This design was run with modified .lib files in place of the original ASAP7 PDK's. Gate delays, capacitances and power were changed (see the excerpt below), so these are not the results of the original ASAP7. The PDK's .lef, .gds and wire RC files are unchanged.

**src/rtl/instruction_fetch_unit_if.sv**
```systemverilog
// Signal bundle between the fetch unit, instruction memory, execute (redirects) and decode.
// Handshake: a request or instruction transfers in a cycle where valid && ready are both
// high; the producer holds valid and payload until then, except that a redirect may withdraw
// an imem request. imem responses have no ready and are consumed whenever valid.
interface instruction_fetch_unit_if #(
    parameter int unsigned WORD_SIZE = 32
);
    logic                 imem_req_valid;
    logic                 imem_req_ready;
    logic [WORD_SIZE-1:0] imem_req_addr;
    logic                 imem_resp_valid;
    logic [WORD_SIZE-1:0] imem_resp_data;
    logic                 redirect_valid;
    logic [WORD_SIZE-1:0] redirect_pc;
    logic                 instr_valid;
    logic                 instr_ready;
    logic [WORD_SIZE-1:0] instruction;
    logic [WORD_SIZE-1:0] instr_pc;
    logic                 fetch_error;
    logic                 dbg_state;

    modport master (
        output imem_req_valid, imem_req_addr, instr_valid, instruction, instr_pc,
               fetch_error, dbg_state,
        input  imem_req_ready, imem_resp_valid, imem_resp_data, redirect_valid,
               redirect_pc, instr_ready
    );

    modport slave (
        input  imem_req_valid, imem_req_addr, instr_valid, instruction, instr_pc,
               fetch_error, dbg_state,
        output imem_req_ready, imem_resp_valid, imem_resp_data, redirect_valid,
               redirect_pc, instr_ready
    );
endinterface

```
**src/rtl/instruction_fetch_unit.sv**
```systemverilog
// Fetch stage: issues word requests to instruction memory, buffers in-order responses and
// hands {instruction, pc} to decode; redirects flush the buffer and drop stale responses.
module instruction_fetch_unit #(
    parameter int unsigned          WORD_SIZE  = 32,
    parameter logic [WORD_SIZE-1:0] RESET_PC   = '0,
    parameter int unsigned          FIFO_DEPTH = 2
) (
    input logic                      clk,
    input logic                      reset,
    instruction_fetch_unit_if.master bus
);
    localparam int unsigned          AW        = $clog2(FIFO_DEPTH);
    localparam int unsigned          CW        = AW + 1;
    localparam logic [CW:0]          DEPTH_LIM = (CW + 1)'(FIFO_DEPTH);
    localparam logic [WORD_SIZE-1:0] PC_STEP   = WORD_SIZE'(4);

    typedef enum logic {
        ST_RUN  = 1'b0,
        ST_HALT = 1'b1
    } state_e;

    typedef struct packed {
        logic [WORD_SIZE-1:0] instr;
        logic [WORD_SIZE-1:0] pc;
    } entry_t;

    state_e               state_q, state_d;
    logic [WORD_SIZE-1:0] fetch_pc_q, fetch_pc_d;
    logic [WORD_SIZE-1:0] resp_pc_q, resp_pc_d;
    logic [CW-1:0]        outst_q, outst_d;
    logic [CW-1:0]        drop_q, drop_d;
    logic [CW-1:0]        count_q, count_d;
    logic [AW-1:0]        rd_ptr_q, rd_ptr_d;
    logic [AW-1:0]        wr_ptr_q, wr_ptr_d;
    entry_t               buf_q [FIFO_DEPTH];
    entry_t               buf_d [FIFO_DEPTH];

    logic [CW:0]          in_flight;
    logic [CW-1:0]        outst_next;
    logic                 req_valid;
    logic                 req_fire;
    logic                 resp_take;
    logic                 resp_drop;
    logic                 resp_push;
    logic                 head_valid;
    logic                 head_pop;

    always_comb begin
        // Counting buffered entries together with outstanding requests reserves a slot
        // for every response before the request is issued, so responses never stall.
        in_flight  = {1'b0, outst_q} + {1'b0, count_q};
        req_valid  = !reset && (state_q == ST_RUN) && !bus.redirect_valid
                     && (in_flight < DEPTH_LIM);
        req_fire   = req_valid && bus.imem_req_ready;
        resp_take  = bus.imem_resp_valid && (outst_q != '0);
        resp_drop  = resp_take && (drop_q != '0);
        resp_push  = resp_take && (drop_q == '0);
        head_valid = !reset && (count_q != '0);
        head_pop   = head_valid && bus.instr_ready;
        outst_next = outst_q + CW'(req_fire) - CW'(resp_take);

        state_d    = state_q;
        fetch_pc_d = fetch_pc_q;
        resp_pc_d  = resp_pc_q;
        outst_d    = outst_next;
        drop_d     = drop_q;
        count_d    = count_q;
        rd_ptr_d   = rd_ptr_q;
        wr_ptr_d   = wr_ptr_q;
        buf_d      = buf_q;

        if (bus.redirect_valid) begin
            // Every request still in flight after this cycle belongs to the old stream.
            state_d    = (bus.redirect_pc[1:0] != 2'b00) ? ST_HALT : ST_RUN;
            fetch_pc_d = bus.redirect_pc;
            resp_pc_d  = bus.redirect_pc;
            drop_d     = outst_next;
            count_d    = '0;
            rd_ptr_d   = '0;
            wr_ptr_d   = '0;
        end else begin
            if (req_fire) begin
                fetch_pc_d = fetch_pc_q + PC_STEP;
            end
            if (resp_drop) begin
                drop_d = drop_q - CW'(1);
            end
            if (resp_push) begin
                buf_d[wr_ptr_q] = '{instr: bus.imem_resp_data, pc: resp_pc_q};
                wr_ptr_d        = wr_ptr_q + AW'(1);
                resp_pc_d       = resp_pc_q + PC_STEP;
            end
            if (head_pop) begin
                rd_ptr_d = rd_ptr_q + AW'(1);
            end
            count_d = count_q + CW'(resp_push) - CW'(head_pop);
        end
    end

    always_ff @(posedge clk) begin
        if (reset) begin
            state_q    <= ST_RUN;
            fetch_pc_q <= RESET_PC;
            resp_pc_q  <= RESET_PC;
            outst_q    <= '0;
            drop_q     <= '0;
            count_q    <= '0;
            rd_ptr_q   <= '0;
            wr_ptr_q   <= '0;
            for (int i = 0; i < int'(FIFO_DEPTH); i++) begin
                buf_q[i] <= '0;
            end
        end else begin
            state_q    <= state_d;
            fetch_pc_q <= fetch_pc_d;
            resp_pc_q  <= resp_pc_d;
            outst_q    <= outst_d;
            drop_q     <= drop_d;
            count_q    <= count_d;
            rd_ptr_q   <= rd_ptr_d;
            wr_ptr_q   <= wr_ptr_d;
            buf_q      <= buf_d;
        end
    end

    assign bus.imem_req_valid = req_valid;
    assign bus.imem_req_addr  = fetch_pc_q;
    assign bus.instr_valid    = head_valid;
    assign bus.instruction    = buf_q[rd_ptr_q].instr;
    assign bus.instr_pc       = buf_q[rd_ptr_q].pc;
    assign bus.fetch_error    = !reset && (state_q == ST_HALT);
    assign bus.dbg_state      = (state_q == ST_HALT);
endmodule

```
**src/flat_wrapper.sv**
```systemverilog
// flat-port wrapper written by rule: the top's interface ports become plain ports
module instruction_fetch_unit_flat 
#(
    parameter int unsigned          WORD_SIZE  = 32,
    parameter logic [WORD_SIZE-1:0] RESET_PC   = '0,
    parameter int unsigned          FIFO_DEPTH = 2
)
  (clk, reset, bus_imem_req_valid, bus_imem_req_addr, bus_instr_valid, bus_instruction, bus_instr_pc, bus_fetch_error, bus_dbg_state, bus_imem_req_ready, bus_imem_resp_valid, bus_imem_resp_data, bus_redirect_valid, bus_redirect_pc, bus_instr_ready);
  instruction_fetch_unit_if #(.WORD_SIZE(WORD_SIZE)) bus_i ();
  input logic clk;
  input logic reset;
  output wire logic [$bits(bus_i.imem_req_valid)-1:0] bus_imem_req_valid;
  output wire logic [$bits(bus_i.imem_req_addr)-1:0] bus_imem_req_addr;
  output wire logic [$bits(bus_i.instr_valid)-1:0] bus_instr_valid;
  output wire logic [$bits(bus_i.instruction)-1:0] bus_instruction;
  output wire logic [$bits(bus_i.instr_pc)-1:0] bus_instr_pc;
  output wire logic [$bits(bus_i.fetch_error)-1:0] bus_fetch_error;
  output wire logic [$bits(bus_i.dbg_state)-1:0] bus_dbg_state;
  input wire logic [$bits(bus_i.imem_req_ready)-1:0] bus_imem_req_ready;
  input wire logic [$bits(bus_i.imem_resp_valid)-1:0] bus_imem_resp_valid;
  input wire logic [$bits(bus_i.imem_resp_data)-1:0] bus_imem_resp_data;
  input wire logic [$bits(bus_i.redirect_valid)-1:0] bus_redirect_valid;
  input wire logic [$bits(bus_i.redirect_pc)-1:0] bus_redirect_pc;
  input wire logic [$bits(bus_i.instr_ready)-1:0] bus_instr_ready;
  assign bus_imem_req_valid = bus_i.imem_req_valid;
  assign bus_imem_req_addr = bus_i.imem_req_addr;
  assign bus_instr_valid = bus_i.instr_valid;
  assign bus_instruction = bus_i.instruction;
  assign bus_instr_pc = bus_i.instr_pc;
  assign bus_fetch_error = bus_i.fetch_error;
  assign bus_dbg_state = bus_i.dbg_state;
  assign bus_i.imem_req_ready = bus_imem_req_ready;
  assign bus_i.imem_resp_valid = bus_imem_resp_valid;
  assign bus_i.imem_resp_data = bus_imem_resp_data;
  assign bus_i.redirect_valid = bus_redirect_valid;
  assign bus_i.redirect_pc = bus_redirect_pc;
  assign bus_i.instr_ready = bus_instr_ready;
  instruction_fetch_unit #(.WORD_SIZE(WORD_SIZE), .RESET_PC(RESET_PC), .FIFO_DEPTH(FIFO_DEPTH)) u_core (.clk(clk), .reset(reset), .bus(bus_i));
endmodule
```
**config.mk**
```make
export PLATFORM = asap7
export DESIGN_NAME = instruction_fetch_unit_flat
export DESIGN_NICKNAME = d
export VERILOG_FILES = /design/src/rtl/instruction_fetch_unit_if.sv /design/src/rtl/instruction_fetch_unit.sv /design/src/flat_wrapper.sv
export SDC_FILE = /design/constraint.sdc
export NUM_CORES = 1
export LEC_CHECK = 0
export BUFFER_PORTS_ARGS = -buffer_cell BUFx2_ASAP7_75t_R
export CELL_PAD_IN_SITES_DETAIL_PLACEMENT = 1
export CELL_PAD_IN_SITES_GLOBAL_PLACEMENT = 1
export CORE_MARGIN = 1.5
export CORE_UTILIZATION = 46
export CORNER = WC
export CTS_CLUSTER_DIAMETER = 25
export DETAILED_ROUTE_END_ITERATION = 10
export GPL_TIMING_DRIVEN = 0
export PLACE_DENSITY = 0.84
export SLEW_MARGIN = 20
export SYNTH_ARGS = -nofsm -noshare
export SYNTH_HDL_FRONTEND = slang
export SYNTH_SLANG_ARGS = --single-unit
export WC_NLDM_LIB_FILES = /design/modified/asap7sc7p5t_AO_RVT_SS_nldm_211120.lib /design/modified/asap7sc7p5t_INVBUF_RVT_SS_nldm_220122.lib /design/modified/asap7sc7p5t_OA_RVT_SS_nldm_211120.lib /design/modified/asap7sc7p5t_SIMPLE_RVT_SS_nldm_211120.lib /design/modified/asap7sc7p5t_SEQ_RVT_SS_nldm_220123.lib
```
**constraint.sdc**
```tcl
# times in ps, capacitances in fF
create_clock -name clk -period 870 [get_ports clk]
set_input_delay 174 -clock clk [delete_from_list [all_inputs] [get_ports clk]]
set_output_delay 174 -clock clk [all_outputs]
set_load 2 [all_outputs]
```
**asap7_excerpts/config.mk**
```make
# From asap7/config.mk (excerpt)
# The design's config.mk overrides what is set with ?=.
export DONT_USE_CELLS          = *x1p*_ASAP7* *xp*_ASAP7*
export DONT_USE_CELLS          += SDF* ICG*
export IO_PLACER_H             ?= M4
export IO_PLACER_V             ?= M5
export MIN_ROUTING_LAYER       ?= M2
export MIN_CLK_ROUTING_LAYER   ?= M4
export MAX_ROUTING_LAYER       ?= M7
```
**asap7_excerpts/tech.lef**
```lef
# From asap7/lef/asap7_tech_1x_201209.lef (excerpt)
LAYER M2
  TYPE ROUTING ;
  DIRECTION HORIZONTAL ;
  WIDTH 0.018 ;
  PITCH 0.045 0.036 ;
END M2
LAYER M3
  TYPE ROUTING ;
  DIRECTION VERTICAL ;
  PITCH 0.036 ;
  WIDTH 0.018 ;
END M3
LAYER M4
  TYPE ROUTING ;
  DIRECTION HORIZONTAL ;
  PITCH 0.048 ;
  WIDTH 0.024 ;
END M4
LAYER M5
  TYPE ROUTING ;
  DIRECTION VERTICAL ;
  PITCH 0.048 ;
  WIDTH 0.024 ;
END M5
LAYER M6
  TYPE ROUTING ;
  DIRECTION HORIZONTAL ;
  PITCH 0.064 ;
  WIDTH 0.032 ;
END M6
LAYER M7
  TYPE ROUTING ;
  DIRECTION VERTICAL ;
  PITCH 0.064 ;
  WIDTH 0.032 ;
  TYPE ROUTING ;
  DIRECTION VERTICAL ;
END M7
# From asap7/lef/asap7sc7p5t_28_R_1x_220121a.lef (excerpt)
SITE asap7sc7p5t
  CLASS CORE ;
  SIZE 0.054 BY 0.270 ;
END asap7sc7p5t
```
**asap7_excerpts/setRC.tcl**
```tcl
# From asap7/setRC.tcl (excerpt)
# kohm/um and fF/um, for estimates until the routed wires are extracted.
set_layer_rc -layer M2 -resistance 4.62311E-02 -capacitance 1.84542E-01
set_layer_rc -layer M3 -resistance 3.63251E-02 -capacitance 1.53955E-01
set_layer_rc -layer M4 -resistance 2.03083E-02 -capacitance 1.89434E-01
set_layer_rc -layer M5 -resistance 1.93005E-02 -capacitance 1.71593E-01
set_layer_rc -layer M6 -resistance 1.18619E-02 -capacitance 1.76146E-01
set_layer_rc -layer M7 -resistance 1.25311E-02 -capacitance 1.47030E-01
set_wire_rc -signal -resistance 3.23151E-02 -capacitance 1.73323E-01
set_wire_rc -clock -resistance 5.13971E-02 -capacitance 1.44549E-01
```
**asap7_excerpts/modified/cells.lib**
```liberty
/* modified .lib (not the original values) */
/* Excerpt of the modified library that the flow read. It holds, for a selection of cell families,
   the type with the most total area after synthesis of the first run. Some cells of the worst setup
   path after synthesis of the first run are included. Delay tables are given for some arcs of that
   path, cut to the rows and columns near its slews and loads. Of an arc's conditions, only those
   that set its delay on the path are kept. Further tables are examples, with their first few index
   points only. All files have the units and conditions of the first. Everything else is left out.
   */
/* /design/modified/asap7sc7p5t_AO_RVT_SS_nldm_211120.lib (modified) */
library (asap7sc7p5t_AO_RVT_SS_nldm_211120) {
  delay_model : table_lookup;
  capacitive_load_unit (1,ff);
  leakage_power_unit : "1pW";
  time_unit : "1ps";
  voltage_unit : "1V";
  nom_voltage : 0.63;
  lu_table_template (delay_template_7x7_x1) {
    variable_1 : input_net_transition;
    variable_2 : total_output_net_capacitance;
  }
  cell (AO32x1_ASAP7_75t_R) {
    area : 0.11664;
    leakage_power () {
      value : 1185.97;
    }
    pin (Y) {
      direction : output;
      function : "(A1 * A2 * A3) + (B1 * B2)";
      timing () {
        related_pin : "A2";
        timing_sense : positive_unate;
        timing_type : combinational;
        when : "(A1 * A3 * B1 * !B2)";
        cell_fall (delay_template_7x7_x1) {
          index_1 ("10, 20, 40, 80");
          index_2 ("0.72, 1.44");
          values ( \
            "60.1017, 67.3943", \
            "63.5561, 70.8521", \
            "70.3376, 77.6165", \
            "82.6526, 90.1997" \
          );
        }
      }
    }
    pin (A1) {
      direction : input;
      capacitance : 0.396931;
    }
    pin (A2) {
      direction : input;
      capacitance : 0.325426;
    }
    pin (A3) {
      direction : input;
      capacitance : 0.366481;
    }
    pin (B1) {
      direction : input;
      capacitance : 0.353083;
    }
    pin (B2) {
      direction : input;
      capacitance : 0.31713;
    }
  }
}
/* /design/modified/asap7sc7p5t_INVBUF_RVT_SS_nldm_220122.lib (modified) */
library (asap7sc7p5t_INVBUF_RVT_SS_nldm_211120) {
  lu_table_template (delay_template_7x7_x1) {
    variable_1 : input_net_transition;
    variable_2 : total_output_net_capacitance;
  }
  power_lut_template (power_template_7x7_x1) {
    variable_1 : input_transition_time;
    variable_2 : total_output_net_capacitance;
  }
  cell (BUFx2_ASAP7_75t_R) {
    area : 0.0729;
    leakage_power () {
      value : 1489.86;
    }
    pin (Y) {
      direction : output;
      function : "A";
      internal_power () {
        related_pin : "A";
        rise_power (power_template_7x7_x1) {
          index_1 ("5, 10, 20");
          index_2 ("1.44, 2.88, 5.76");
          values ( \
            "0.0985925, 0.103083, 0.106597", \
            "0.0972295, 0.10157, 0.105121", \
            "0.0942307, 0.0979085, 0.101658" \
          );
        }
      }
    }
    pin (A) {
      direction : input;
      capacitance : 0.39507;
    }
  }
  cell (BUFx6f_ASAP7_75t_R) {
    area : 0.1458;
    pin (Y) {
      direction : output;
      function : "A";
      timing () {
        related_pin : "A";
        timing_sense : positive_unate;
        timing_type : combinational;
        cell_fall (delay_template_7x7_x1) {
          index_1 ("10, 20, 40, 80");
          index_2 ("2.88, 5.76");
          values ( \
            "32.9226, 37.236", \
            "37.4507, 41.8503", \
            "46.3954, 50.8251", \
            "59.5669, 64.3296" \
          );
        }
      }
    }
    pin (A) {
      direction : input;
      capacitance : 0.873007;
    }
  }
  cell (INVx1_ASAP7_75t_R) {
    area : 0.04374;
    leakage_power () {
      value : 742.516;
    }
    pin (Y) {
      direction : output;
      function : "!A";
      timing () {
        related_pin : "A";
        timing_sense : negative_unate;
        timing_type : combinational;
        cell_rise (delay_template_7x7_x1) {
          index_1 ("5, 10");
          index_2 ("0.72, 1.44");
          values ( \
            "16.8913, 24.8596", \
            "19.8994, 27.9227" \
          );
        }
      }
    }
    pin (A) {
      direction : input;
      capacitance : 0.491951;
    }
  }
}
/* /design/modified/asap7sc7p5t_OA_RVT_SS_nldm_211120.lib (modified) */
library (asap7sc7p5t_OA_RVT_SS_nldm_211120) {
  lu_table_template (delay_template_7x7_x1) {
    variable_1 : input_net_transition;
    variable_2 : total_output_net_capacitance;
  }
  cell (OA211x2_ASAP7_75t_R) {
    area : 0.11664;
    leakage_power () {
      value : 2671.22;
    }
    pin (Y) {
      direction : output;
      function : "(A1 * B * C) + (A2 * B * C)";
      timing () {
        related_pin : "A1";
        timing_sense : positive_unate;
        timing_type : combinational;
        cell_rise (delay_template_7x7_x1) {
          index_1 ("5, 10, 20");
          index_2 ("1.44, 2.88");
          values ( \
            "51.0758, 59.8838", \
            "52.9489, 61.7354", \
            "56.9466, 65.7588" \
          );
        }
      }
    }
    pin (A1) {
      direction : input;
      capacitance : 0.380115;
    }
    pin (A2) {
      direction : input;
      capacitance : 0.404379;
    }
    pin (B) {
      direction : input;
      capacitance : 0.306551;
    }
    pin (C) {
      direction : input;
      capacitance : 0.315131;
    }
  }
}
/* /design/modified/asap7sc7p5t_SIMPLE_RVT_SS_nldm_211120.lib (modified) */
library (asap7sc7p5t_SIMPLE_RVT_SS_nldm_211120) {
  lu_table_template (delay_template_7x7_x1) {
    variable_1 : input_net_transition;
    variable_2 : total_output_net_capacitance;
  }
  power_lut_template (power_template_7x7_x1) {
    variable_1 : input_transition_time;
    variable_2 : total_output_net_capacitance;
  }
  cell (AND2x2_ASAP7_75t_R) {
    area : 0.08748;
    leakage_power () {
      value : 2597.23;
    }
    pin (Y) {
      direction : output;
      function : "(A * B)";
      timing () {
        related_pin : "A";
        timing_sense : positive_unate;
        timing_type : combinational;
        cell_rise (delay_template_7x7_x1) {
          index_1 ("5, 10, 20");
          index_2 ("1.44, 2.88, 5.76");
          values ( \
            "34.2812, 41.155, 53.2618", \
            "36.0088, 42.8791, 54.9944", \
            "39.1823, 46.0313, 58.1428" \
          );
        }
      }
    }
    pin (A) {
      direction : input;
      capacitance : 0.407221;
    }
    pin (B) {
      direction : input;
      capacitance : 0.446253;
    }
  }
  cell (NAND2x1_ASAP7_75t_R) {
    area : 0.08748;
    leakage_power () {
      value : 642.537;
    }
    pin (Y) {
      direction : output;
      function : "(!A) + (!B)";
      timing () {
        related_pin : "A";
        timing_sense : negative_unate;
        timing_type : combinational;
        cell_rise (delay_template_7x7_x1) {
          index_1 ("5, 10, 20");
          index_2 ("0.72, 1.44");
          values ( \
            "18.7193, 24.6549", \
            "20.7755, 26.7621", \
            "25.1995, 31.1498" \
          );
        }
      }
      internal_power () {
        related_pin : "B";
        rise_power (power_template_7x7_x1) {
          index_1 ("5, 10");
          index_2 ("0.72, 1.44, 2.88");
          values ( \
            "0.120771, 0.124548, 0.127296", \
            "0.11581, 0.12054, 0.123816" \
          );
        }
      }
    }
    pin (A) {
      direction : input;
      capacitance : 0.712172;
    }
    pin (B) {
      direction : input;
      capacitance : 0.711822;
    }
  }
  cell (NOR2x1_ASAP7_75t_R) {
    area : 0.08748;
    leakage_power () {
      value : 1514.83;
    }
    pin (Y) {
      direction : output;
      function : "(!A * !B)";
      timing () {
        related_pin : "A";
        timing_sense : negative_unate;
        timing_type : combinational;
        cell_rise (delay_template_7x7_x1) {
          index_1 ("5, 10");
          index_2 ("0.72, 1.44, 2.88");
          values ( \
            "14.7814, 19.7105, 29.4611", \
            "16.5114, 21.4771, 31.2678" \
          );
        }
      }
    }
    pin (A) {
      direction : input;
      capacitance : 0.73336;
    }
    pin (B) {
      direction : input;
      capacitance : 0.74541;
    }
  }
  cell (OR2x2_ASAP7_75t_R) {
    area : 0.08748;
    leakage_power () {
      value : 2418.57;
    }
    pin (Y) {
      direction : output;
      function : "(A) + (B)";
    }
    pin (A) {
      direction : input;
      capacitance : 0.373697;
    }
    pin (B) {
      direction : input;
      capacitance : 0.384589;
    }
  }
  cell (OR3x2_ASAP7_75t_R) {
    area : 0.10206;
    pin (Y) {
      direction : output;
      function : "(A) + (B) + (C)";
      timing () {
        related_pin : "B";
        timing_sense : positive_unate;
        timing_type : combinational;
        cell_fall (delay_template_7x7_x1) {
          index_1 ("10, 20, 40");
          index_2 ("2.88, 5.76");
          values ( \
            "75.1989, 87.7993", \
            "77.8391, 90.4292", \
            "83.0904, 95.6862" \
          );
        }
      }
    }
    pin (A) {
      direction : input;
      capacitance : 0.434295;
    }
    pin (B) {
      direction : input;
      capacitance : 0.40192;
    }
    pin (C) {
      direction : input;
      capacitance : 0.425254;
    }
  }
  cell (OR5x1_ASAP7_75t_R) {
    area : 0.11664;
    pin (Y) {
      direction : output;
      function : "(A) + (B) + (C) + (D) + (E)";
      timing () {
        related_pin : "D";
        timing_sense : positive_unate;
        timing_type : combinational;
        cell_fall (delay_template_7x7_x1) {
          index_1 ("40, 80");
          index_2 ("0.72, 1.44, 2.88");
          values ( \
            "94.1322, 102.911, 116.776", \
            "101.164, 109.95, 123.773" \
          );
        }
      }
    }
    pin (A) {
      direction : input;
      capacitance : 0.381616;
    }
    pin (B) {
      direction : input;
      capacitance : 0.343444;
    }
    pin (C) {
      direction : input;
      capacitance : 0.342223;
    }
    pin (D) {
      direction : input;
      capacitance : 0.343234;
    }
    pin (E) {
      direction : input;
      capacitance : 0.372619;
    }
  }
  cell (XNOR2x2_ASAP7_75t_R) {
    area : 0.16038;
    leakage_power () {
      value : 3181.56;
    }
    pin (Y) {
      direction : output;
      function : "(A * B) + (!A * !B)";
      timing () {
        related_pin : "A";
        timing_sense : positive_unate;
        timing_type : combinational;
        when : "B";
        cell_rise (delay_template_7x7_x1) {
          index_1 ("5, 10, 20");
          index_2 ("1.44, 2.88");
          values ( \
            "46.083, 54.5877", \
            "47.9955, 56.5032", \
            "51.7649, 60.2569" \
          );
        }
      }
    }
    pin (A) {
      direction : input;
      capacitance : 0.784906;
    }
    pin (B) {
      direction : input;
      capacitance : 0.747148;
    }
  }
}
/* /design/modified/asap7sc7p5t_SEQ_RVT_SS_nldm_220123.lib (modified) */
library (asap7sc7p5t_SEQ_RVT_SS_nldm_220123) {
  lu_table_template (delay_template_7x7) {
    variable_1 : input_net_transition;
    variable_2 : total_output_net_capacitance;
  }
  power_lut_template (passive_power_template_7x1) {
    variable_1 : input_transition_time;
  }
  cell (DFFHQNx1_ASAP7_75t_R) {
    area : 0.2916;
    leakage_power () {
      value : 2487.11;
    }
    pin (QN) {
      direction : output;
      function : "IQN";
      timing () {
        related_pin : "CLK";
        timing_sense : non_unate;
        timing_type : rising_edge;
        cell_fall (delay_template_7x7) {
          index_1 ("5, 10");
          index_2 ("2.88, 5.76");
          values ( \
            "132.784, 160.772", \
            "135.462, 163.458" \
          );
        }
      }
    }
    pin (CLK) {
      direction : input;
      capacitance : 0.527033;
      internal_power () {
        when : "(!D * !QN)";
        fall_power (passive_power_template_7x1) {
          index_1 ("5, 10, 20");
          values ( \
            "0.415198, 0.413263, 0.409494" \
          );
        }
      }
    }
    pin (D) {
      direction : input;
      capacitance : 0.619177;
    }
    ff (IQN,IQNN) {
      clocked_on : "CLK";
      next_state : "!D";
    }
  }
}
```
# results with the modified .lib
; Cells and area after synthesis of the first run, for the excerpt's cell types
[synth_cells_by_type]
columns = cell, count, total_area_um2
row1 = DFFHQNx1, 199, 58.028
row2 = BUFx2, 252, 18.371
row3 = NAND2x1, 201, 17.583
row4 = OA211x2, 135, 15.746
row5 = INVx1, 138, 6.036
row6 = OR2x2, 50, 4.374
row7 = AO32x1, 29, 3.383
row8 = XNOR2x2, 16, 2.566
row9 = NOR2x1, 23, 2.012
row10 = AND2x2, 18, 1.575
row11 = OR5x1, 9, 1.050
row12 = BUFx6f, 4, 0.583
row13 = OR3x2, 1, 0.102
row14 = types not in the excerpt (22), 284, 30.428
row15 = all cells, 1359, 161.838

; Cell delays on the worst setup path before layout of the first run
; No wires, ideal clock.
[synth_launch]
path_type = register -> register
launch_clk_at_ps = 0.0
[synth_arcs]
columns = cell, pins, edges, in_slew_ps, output_load_fF, arc_delay_ps, out_arrival_ps
row1 = DFFHQNx1, CLK to QN, rise to fall, 0.0, 3.31, 134.2, 134.2
row2 = OR4x1, B to Y, fall to fall, 86.6, 0.87, 87.3, 221.5
row3 = BUFx6f, A to Y, fall to fall, 31.7, 3.85, 44.2, 265.7
row4 = OR3x2, B to Y, fall to fall, 18.6, 3.76, 81.3, 347.0
row5 = OR5x1, D to Y, fall to fall, 43.7, 0.87, 96.6, 443.6
row6 = BUFx6f, A to Y, fall to fall, 35.6, 3.54, 45.4, 489.0
row7 = OR4x1, D to Y, fall to fall, 18.1, 1.02, 76.9, 565.9
row8 = AO32x1, A2 to Y, fall to fall, 33.6, 0.87, 69.7, 635.6
row9 = BUFx6f, A to Y, fall to fall, 28.0, 0.61, 37.6, 673.2
[synth_capture]
arrival_time_ps = 673.2
required_time_ps = 857.2
slack_ps = 184.0

# results with the modified .lib
==> qor.yml, run 1 <==
status: "complete, no violations"
postCtsResizedCells: 0
worst_slew_pin_slew_ps: 145
hp-start: "bus_redirect_pc[8]"
setup_viol: 0
dr.max_layer_used: "M5"
power_leakage_uw: 2.45
place.detailed.hpwl_um: 3200
slew_headroom_pct: 54.7
critical_path.cell_chain: "AND2x2, OR3x1, BUFx2, OR3x1, BUFx2, BUFx2, BUFx2, OA211x2, BUFx2"
pin_count: 170
max_freq_mhz: 1280
n_fill_cell: 2556
synthAdderAreaFrac_pct: 0
coreArea_um2: 349
clkLatencyLatePin_ps: 164
place_congestion: 0.558
m3_length_um: 2030
synth_comb_area_leader: "compound AO/OA/AOI/OAI gates"
reg2reg_from: "u_core.outst_q[1]"
synth_nets: 1429
grt_max_degree: 17
clkSinkCount: 199
cts_tree: "done"
synth-seq-cells: 199
cpMostUsedCell: "BUFx2"
postCtsHoldBufs: 0
vias: 12500
yosys_warnings: 1
cts_setup_buffers: 0
m4_wirelength_um: 416
io_buffers: 168
grt_pass1_vias: 11700
power.total_uw: 393
gr-usage-all-layers_pct: 10.6
hold_viol: 0
synth_top_area_share_pct: 35.9
rsz0062_at_grt: "no"
synth_xor_area_share_pct: 1.59
die_w_um: 21.8
max_cap_viol_count: 0
synth-compound-area-share_pct: 23.7
slew_violations: 0
dr.pass1.iters: 4
drt_drc_violations_left: 0
crit_type: "reg2reg"
startpoint: "u_core.outst_q[1]"
dieHeight_um: 21.8
dieArea_um2: 473
htree_levels: 4
crit_slowest_cell: "DFFHQNx1"
yosys.area_share.simple_pct: 23.0
drt_iter0_drc: 206
cp_max_fo: 10
stdcell_count: 1695
fin_crit_ps: 780
post-place-cells: 1665
yosysTopAreaCell: "DFFHQNx1"
fin_setup_tns_ps: 0
start_util_pct: 46.4
m2_length_um: 1710
critical_path_required_ps: 1028
nNetsFinal: 1616
cp-start-kind: "flop"
via_per_inst: 7.40
synth_area_per_cell_um2: 0.119
synth.area.top_cells: "DFFHQNx1 36%, BUFx2 11%, NAND2x1 11%"
period_share_pct: 89.7
hp-class: "in2reg"
synthCells: 1359
clockRootBuffer: "BUFx4"
area_delta_synth_final_pct: 13.3
max-vdd-ir-drop_v: 0.00115
overflow: 0
numCtsBuffers: 17
fp-row-count: 69
critPathCaptureType: "flop"
grt_pass1_wl_um: 6420
drtAntennaViolNets: 0
wl_per_cell_um: 2.49
clk_transition_reported_paths_ps: 37
drt_wl_total_um: 4230
antenna_cells: 0
fin_worst_skew_ps: 10.3
powerDensity_nw_per_um2: 2140
cts_buffer_depth: 2
critPathMaxStageDelay_ps: 162
syn_area_um2: 162
cp_data_arrival_time_ps: 938
yosysUniqueCellTypes: 35
drive_above_1_share_pct: 50.5
yosysSeqAreaShare_pct: 35.9
[final timing paths]
| kind | to | slack, ps | cells past startpoint |
|---|---|---|---|
| worst max register to register | u_core.buf_q[73] | 90 | 9 |
| worst min register to register | u_core.drop_q[1] | 163 | 2 |
| worst min-delay path | u_core.bus.imem_req_addr[8] | 54 | 3 |
| worst max-delay path | u_core.buf_q[73] | 90 | 9 |
[layer usage]
metal  up-vias  GRT usage [%]
M7           -              0
M6           0              0
M5           0           1.87
M4          86           3.02
M3         704           21.5
M2        6965           24.8
M1        4790              -
[cells in the final DEF, fill, tap and decap left out, drive strengths merged, types with 3 or more instances in the layout]
cell	n
BUF	452
NAND2	201
DFFHQN	199
INV	147
OA211	135
OA21	89
OR2	53
OR3	43
OR4	32
AO32	29
OAI21	24
NOR2	23
AOI21	21
AND2	18
XNOR2	16
AO21	15
OR5	12
AO22	11
AND3	11
AND4	5
OA31	4
AND5	4
NOR3	3
[cell families (layout without fill, tap and decap cells)]
logic type / count (synthesis) / count (layout)
simple gates: 407 / 407
buf+inv: 402 / 600
compound gates: 335 / 335
flops: 199 / 199
xor+xnor: 16 / 16
[through the flow]
| step | instance area (µm²) | hold WS, ps | worst slack, ps | utilization, % |
|---|---|---|---|---|
| floorplan | 162 | 151 | 184 | - |
| global placement | 178 | 156 | 48.3 | 51.0 |
| detailed placement | 178 | 160 | 41.3 | 51.0 |
| CTS | 183 | 48.1 | 84.6 | 52.5 |
| global route | 183 | 45.3 | 62.3 | 52.5 |
| finish | 183 | 54.4 | 89.8 | 52.5 |
[state kept, by name, indices dropped and copies added (netlist names)]
signal and cells:
u_core.buf_q 128, u_core.bus.imem_req_addr 31, u_core.resp_pc_q 31, u_core.count_q 2
u_core.drop_q 2, u_core.outst_q 2, u_core.bus.dbg_state 1, u_core.rd_ptr_q 1
u_core.wr_ptr_q 1
[cells in the mapped netlist (all sizes together)]
cell type  count
AND2          18
AOI221         1
OA31           4
OA21          89
AND3          11
AOI21         21
NAND3          2
AO22          11
OA211        135
AO32          29
NOR2          23
OA22           1
BUF          264
OR5           12
NAND2        201
AO31           2
AO21          15
OAI21         24
OR4           32
OAI22          2
INV          138
OR2           53
OR3           43
AND4           5
AND5           4
NOR3           3
AOI211         1
DFFHQN       199
XNOR2         16
[where the power goes]
group	internal (µW)	total, µW	switching [µW]
Clock	58.4	144	85.1
Combinational	17.6	42.7	23.1
Sequential	201	207	5.53
Total	277	393	114
[worst max-delay path: cells and delay by family, from the launching register on]
kind | cells | cell delay, ps
AO/OA/AOI/OAI | 1 | 80
AND/OR/NAND/NOR | 3 | 196
flip-flops | 1 | 162
buffers and inverters | 5 | 330
[area by class of cell]
type / instances / area, µm² / area share (%)
tap: 138 / 4.02 / 2.20
timing repair buffer: 168 / 12.2 / 6.68
inverter: 138 / 6.04 / 3.29
buffer: 264 / 19.7 / 10.7
multi-input combinational: 758 / 78.1 / 42.6
clock inverter: 10 / 1.04 / 0.565
sequential: 199 / 58.0 / 31.7
clock buffer: 20 / 4.16 / 2.27
Note: power is estimated with default switching activity, not from simulation.
==> run 2: changes to the inputs <==
--- a/config.mk
+++ b/config.mk
@@ -11,3 +11,3 @@
 export CORE_MARGIN = 1.5
-export CORE_UTILIZATION = 46
+export CORE_UTILIZATION = 40
 export CORNER = WC
@@ -15,4 +15,3 @@
 export DETAILED_ROUTE_END_ITERATION = 10
-export GPL_TIMING_DRIVEN = 0
-export PLACE_DENSITY = 0.84
+export PLACE_DENSITY = 0.75
 export SLEW_MARGIN = 20
==> constraint.sdc (replaced) <==
# times in ps, capacitances in fF
create_clock -name clk -period 870 [get_ports clk]
set_input_delay 130.5 -clock clk [delete_from_list [all_inputs] [get_ports clk]]
set_output_delay 130.5 -clock clk [all_outputs]
set_load 2 [all_outputs]
# results with the modified .lib
==> run 2 against run 1 <==
Against the previous run: design area decreased by 8.4%; non-clock buffer count decreased by 241; critical path depth decreased by 3; register-to-register slack improved by 74 ps.
==> qor.yml, run 2 (synthesis gave the netlist of run 1 again) <==
status: "complete, no violations"
cp_max_fo: 35  # +25
cts_buffer_depth: 2  # unchanged
multiInputGateArea_um2: 78.1  # unchanged
critical_path_required_ps: 740  # -288 ps
largest_reg_flops: 128  # unchanged
fin_worst_skew_ps: 10.9  # +0.563 ps
n_fill_cell: 2466  # -3.5%
power_leakage_uw: 2.16  # -12%
dieArea_um2: 534  # +13%
grt_pass1_wl_um: 5430  # -15%
overflow: 0  # unchanged
crit_family: "buffers and inverters"
drt_wl_total_um: 3530  # -16%
grt_pass1_vias: 10000  # -14%
final_common_cell: "NAND2x1"
hp-start: "bus_redirect_pc[5]"
preCtsSetupSlack_ps: 181  # +140 ps
hold_slack_ps: 13.9  # -40.5 ps
reg2reg_from: "u_core.bus.imem_req_addr[3]"
clk_transition_reported_paths_ps: 38  # about the same
reg2regPathDepth: 5  # -4
cp_data_arrival_time_ps: 677  # -261 ps
drt_drc_violations_left: 0  # unchanged
hp-class: "in2reg"
start_util_pct: 40.3  # -6.0 points
rsz0062_at_grt: "no"
cp-start-kind: "flop"
drtAntennaViolNets: 0  # unchanged
hold_depth: 2  # -1
clkSinkCount: 199  # unchanged
pin_count: 170  # unchanged
final_cell_mix: "201 x NAND2x1, 198 x DFFHQNx1, 169 x BUFx2, 139 x INVx1, 135 x OA211x2"
crit_slowest_cell: "DFFHQNx3"
fin_ws_ps: 62.9  # -27.0 ps
via_per_inst: 7.47  # +0.95%
worst-r2r-setup-slack_ps: 164  # +74 ps
gr-usage-all-layers_pct: 7.82  # -2.8 points
coreArea_um2: 401  # +15%
top_register: "u_core.buf_q"
cts_tree: "done"
wl_per_cell_um: 2.41  # -3.4%
seq_area_um2: 58.1  # about the same
critPathMaxStageDelay_ps: 170  # +8 ps
setup_viol: 0  # unchanged
drive_above_1_share_pct: 41.7  # -8.8 points
dr.pass1.iters: 6  # +2
cpMostUsedCell: "BUFx16f"
period_share_pct: 92.8  # +3.1 points
max_freq_mhz: 1240  # -3.3%
critical_path.cell_chain: "BUFx6f, BUFx16f, BUFx16f, NAND2x1, OA21x2, BUFx2"
m2_length_um: 1510  # -12%
reg2reg_to: "u_core.bus.imem_req_addr[21]"
area_delta_synth_final_pct: 3.73
vias: 11000  # -13%
m4_wirelength_um: 314  # -25%
dieHeight_um: 23.1  # +6.2%
cts_setup_buffers: 0  # unchanged
clockRootBuffer: "BUFx4"
max_cap_viol_count: 0  # unchanged
grt_max_degree: 88  # +71
powerDensity_nw_per_um2: 2300  # +7.4%
io_buffers: 169  # +0.60%
m3_length_um: 1630  # -20%
slew_headroom_pct: 26.7  # -28 points
fp-row-count: 74  # +7.2%
drt_iter0_drc: 266  # +29%
slew_violations: 0  # unchanged
hold_end: "u_core.bus.imem_req_addr[5]"
worst_slew_pin_slew_ps: 234  # +89.4 ps
crit_buf_inv: 4  # -1
hold_viol: 0  # unchanged
max-vdd-ir-drop_v: 0.00123  # +6.9%
die_w_um: 23.1  # +6.2%
nNetsFinal: 1375  # -15%
crit_type: "reg2out"
clkLatencyLatePin_ps: 161  # -3 ps
antenna_cells: 0  # unchanged
numCtsBuffers: 17  # unchanged
fin_crit_ps: 807  # +27.0 ps
stdcell_count: 1466  # -14%
place_congestion: 0.531  # -4.9%
post-place-cells: 1431  # -14%
htree_levels: 4  # unchanged
place.detailed.hpwl_um: 2550  # -20%
critPathCaptureType: "output port"
fin_setup_tns_ps: 0  # unchanged
[run 2: worst max path at each step]
stage | start | to | slack (ps) | cells past startpoint
detailed placement | u_core.bus.imem_req_addr[3] | u_core.bus.imem_req_addr[20] | 181 | 5
finish | u_core.rd_ptr_q | bus_instruction[19] | 63 | 6
floorplan | u_core.resp_pc_q[3] | u_core.resp_pc_q[26] | 184 | 8
CTS | u_core.rd_ptr_q | bus_instruction[3] | 104 | 4
global route | u_core.rd_ptr_q | bus_instruction[23] | 27 | 6
global placement | u_core.bus.imem_req_addr[3] | u_core.bus.imem_req_addr[21] | 190 | 5
[run 2: where the power goes]
part | switching (µW) | total (µW) | internal, µW
Clock | 86.2 | 143 | 56.4
Sequential | 6.76 | 208 | 201
Combinational | 19.4 | 35.9 | 14.8
[run 2: area by class of cell]
type                            count  area share [%]
Clock inverter                     13           0.929
Sequential cell                   199            34.6
Tap cell                          148            2.57
Clock buffer                       19            2.32
Timing Repair Buffer              191            9.42
Multi-Input combinational cell    758            46.5
Inverter                          138            3.64
[run 2: what timing repair did]
action | CTS | global route
gates resized for setup | 0 | 0
hold buffers | 0 | 1
endpoints found under the hold margin | 0 | 1
[run 2: layer usage]
layer	GRT usage, %	up-vias	share of wire [%]
M5	1.55	0	2.2
M1	-	4310	-
M4	2.78	75	8.9
M3	14.8	523	46
M7	0	-	0
M6	0	0	0
M2	19.1	6045	43
[run 2: per-stage QoR]
stage                     total power (µW)  util (%)  cell area (µm²)
after floorplan                        243         -              162
after CTS                              390      41.6              167
final                                  387      41.8              168
after detailed placement               252      40.3              162
after global routing                   398      41.8              168
after global placement                 252      40.3              162
==> run 3: changes to the inputs <==
BUFFER_PORTS_ARGS = unset   (was -buffer_cell BUFx2_ASAP7_75t_R)
DONT_BUFFER_PORTS = 1   (was unset)
PLACE_DENSITY = 0.7   (was 0.75)
# results with the modified .lib
==> run 3 against run 2 <==
Against the previous run: critical path depth fell by 3; first-iteration DRC count increased by 25%; register-to-register slack got worse by 11 ps; via count fell by 2.8%; worst hold slack worse by 1.7 ps; sequential power is essentially flat; clock power increased by 3%; cell count is 6.9% lower; critical path type unchanged.
==> qor.yml, run 3 (synthesis gave the netlist of run 1 again) <==
dr.pass1.iters: 4  # -2
max_cap_viol_count: 0  # unchanged
powerDensity_nw_per_um2: 2410  # +4.6%
m2_length_um: 1500  # -0.93%
final_cell_mix: "201 x NAND2x1, 198 x DFFHQNx1, 137 x INVx1, 135 x OA211x2, 89 x OA21x2"
setup_viol: 0  # unchanged
crit_type: "reg2out"
critPathCaptureType: "output port"
reg2reg_to: "u_core.bus.imem_req_addr[21]"
hp-class: "in2reg"
worst-r2r-setup-slack_ps: 153  # -11 ps
drt_iter0_drc: 333  # +25%
grt_pass1_vias: 9596  # -4.5%
period_share_pct: 94.1  # +1.3 points
power.total_uw: 388  # +0.39%
dieHeight_um: 23.1  # unchanged
grt_pass1_wl_um: 5470  # +0.77%
final_common_cell: "NAND2x1"
fin_setup_tns_ps: 0  # unchanged
reg2regPathDepth: 5  # unchanged
place_congestion: 0.548  # +3.2%
cp-start-kind: "flop"
top_register: "u_core.buf_q"
antenna_cells: 0  # unchanged
hold_slack_ps: 12.2  # -1.70 ps
fin_worst_skew_ps: 12.1  # +1.22 ps
critical_path.cell_chain: "BUFx6f, NAND2x1, OA21x2"
start_util_pct: 40.3  # unchanged
fp-row-count: 74  # unchanged
postCtsResizedCells: 0  # unchanged
cp_data_arrival_time_ps: 688  # +11 ps
crit_end: "bus_instruction[23]"
max_freq_mhz: 1220  # -1.4%
dieArea_um2: 534  # unchanged
grt_max_degree: 120  # +36%
finalInstanceArea_um2: 161  # -4.1%
n_fill_cell: 2373  # -3.8%
slew_headroom_pct: 25.2  # -1.5 points
critPathMaxStageDelay_ps: 267  # +98 ps
cp_max_fo: 45  # +29%
via_per_inst: 7.80  # +4.4%
critical_path_required_ps: 740  # about the same
worst_slew_pin_slew_ps: 239  # +4.83 ps
m4_wirelength_um: 445  # +42%
status: "complete, no violations"
fin_crit_ps: 818  # +11.3 ps
htree_levels: 4  # unchanged
drt_drc_violations_left: 0  # unchanged
numCtsBuffers: 17  # unchanged
place.detailed.hpwl_um: 2470  # -3.0%
power_leakage_uw: 2.01  # -6.7%
vias: 10600  # -2.8%
clkLatencyLatePin_ps: 163  # +2 ps
coreArea_um2: 401  # unchanged
reg2reg_from: "u_core.bus.imem_req_addr[2]"
wl_per_cell_um: 2.70  # +12%
pin_count: 170  # unchanged
rsz0062_at_grt: "no"
die_w_um: 23.1  # unchanged
startpoint: "u_core.rd_ptr_q"
m3_length_um: 1650  # +1.4%
drive_above_1_share_pct: 37.0  # -4.7 points
clkSinkCount: 199  # unchanged
largest_reg_flops: 128  # unchanged
nNetsFinal: 1274  # -7.3%
drt_wl_total_um: 3680  # +4.2%
slew_violations: 0  # unchanged
placed_area_um2: 149  # -8.0%
drtAntennaViolNets: 0  # unchanged
gr-usage-all-layers_pct: 8.07  # +0.26 points
max-vdd-ir-drop_v: 0.00130  # +6.0%
overflow: 0  # unchanged
crit_slowest_cell: "DFFHQNx3"
clk_transition_reported_paths_ps: 41  # +3 ps
cts_buffer_depth: 2  # unchanged
cts_tree: "done"
area_delta_synth_final_pct: -0.486
hold_viol: 0  # unchanged
io_buffers: 0  # -100%
clockRootBuffer: "BUFx4"
==> run 3: final cells by class <==
| cell class | count | area, µm² | share of cell area (%) |
|---|---|---|---|
| clock buffers | 17 | 3.37 | 2.09 |
| clock inverters | 15 | 2.45 | 1.52 |
| inverters | 138 | 6.09 | 3.78 |
| multi-input cells | 758 | 78.1 | 48.5 |
| flip-flops and latches | 199 | 58.1 | 36.0 |
| well taps | 148 | 4.32 | 2.68 |
| repair buffers | 90 | 8.65 | 5.37 |
==> run 3: timing repair <==
| item | 4_1_cts | 5_1_grt |
|---|---|---|
| hold endpoints to repair | 66 | 19 |
| setup buffers | 0 | 0 |
| hold buffers | 58 | 13 |
==> run 3: worst max-delay path, delay by kind of cell (launching register included) <==
kind / cells / cell delay (ps)
buf+inv: 1 / 113
compound gates: 1 / 65
simple gates: 1 / 53
flops: 1 / 267
==> run 3: worst min-delay path by stage <==
stage / startpoint / end / cells past startpoint / slack [ps]
2_1_floorplan: bus_redirect_pc[12] / u_core.resp_pc_q[12] / 2 / 145
3_3_place_gp: reset / u_core.bus.imem_req_addr[13] / 1 / 123
3_5_place_dp: reset / u_core.bus.imem_req_addr[2] / 1 / 125
4_1_cts: bus_redirect_pc[5] / u_core.bus.imem_req_addr[5] / 2 / 2
5_1_grt: bus_redirect_pc[16] / u_core.bus.imem_req_addr[16] / 2 / 0.4
6_report: bus_redirect_pc[29] / u_core.bus.imem_req_addr[29] / 3 / 12
==> run 3: metal layers <==
layer	share of wire (%)	global-route usage, %
M7	0	0
M6	0	0
M5	2.4	1.60
M4	12	4.19
M3	45	14.9
M2	41	18.9
==> run 3: through the flow <==
stage                     util, %  cells  worst slack (ps)
after floorplan                 -   1359               184
after global placement       37.1   1258               187
after detailed placement     37.1   1258               180
after CTS                    39.6   1348              48.9
after global routing         40.1   1365              15.6
final                        40.1   1365              51.6
==> run 3: power breakdown <==
group	switching (µW)	internal, µW	leakage (µW)
Combinational	17.6	13.1	1.51
Sequential	6.76	201	0.408
Clock	95.2	52.8	0.0925
Total	120	267	2.01
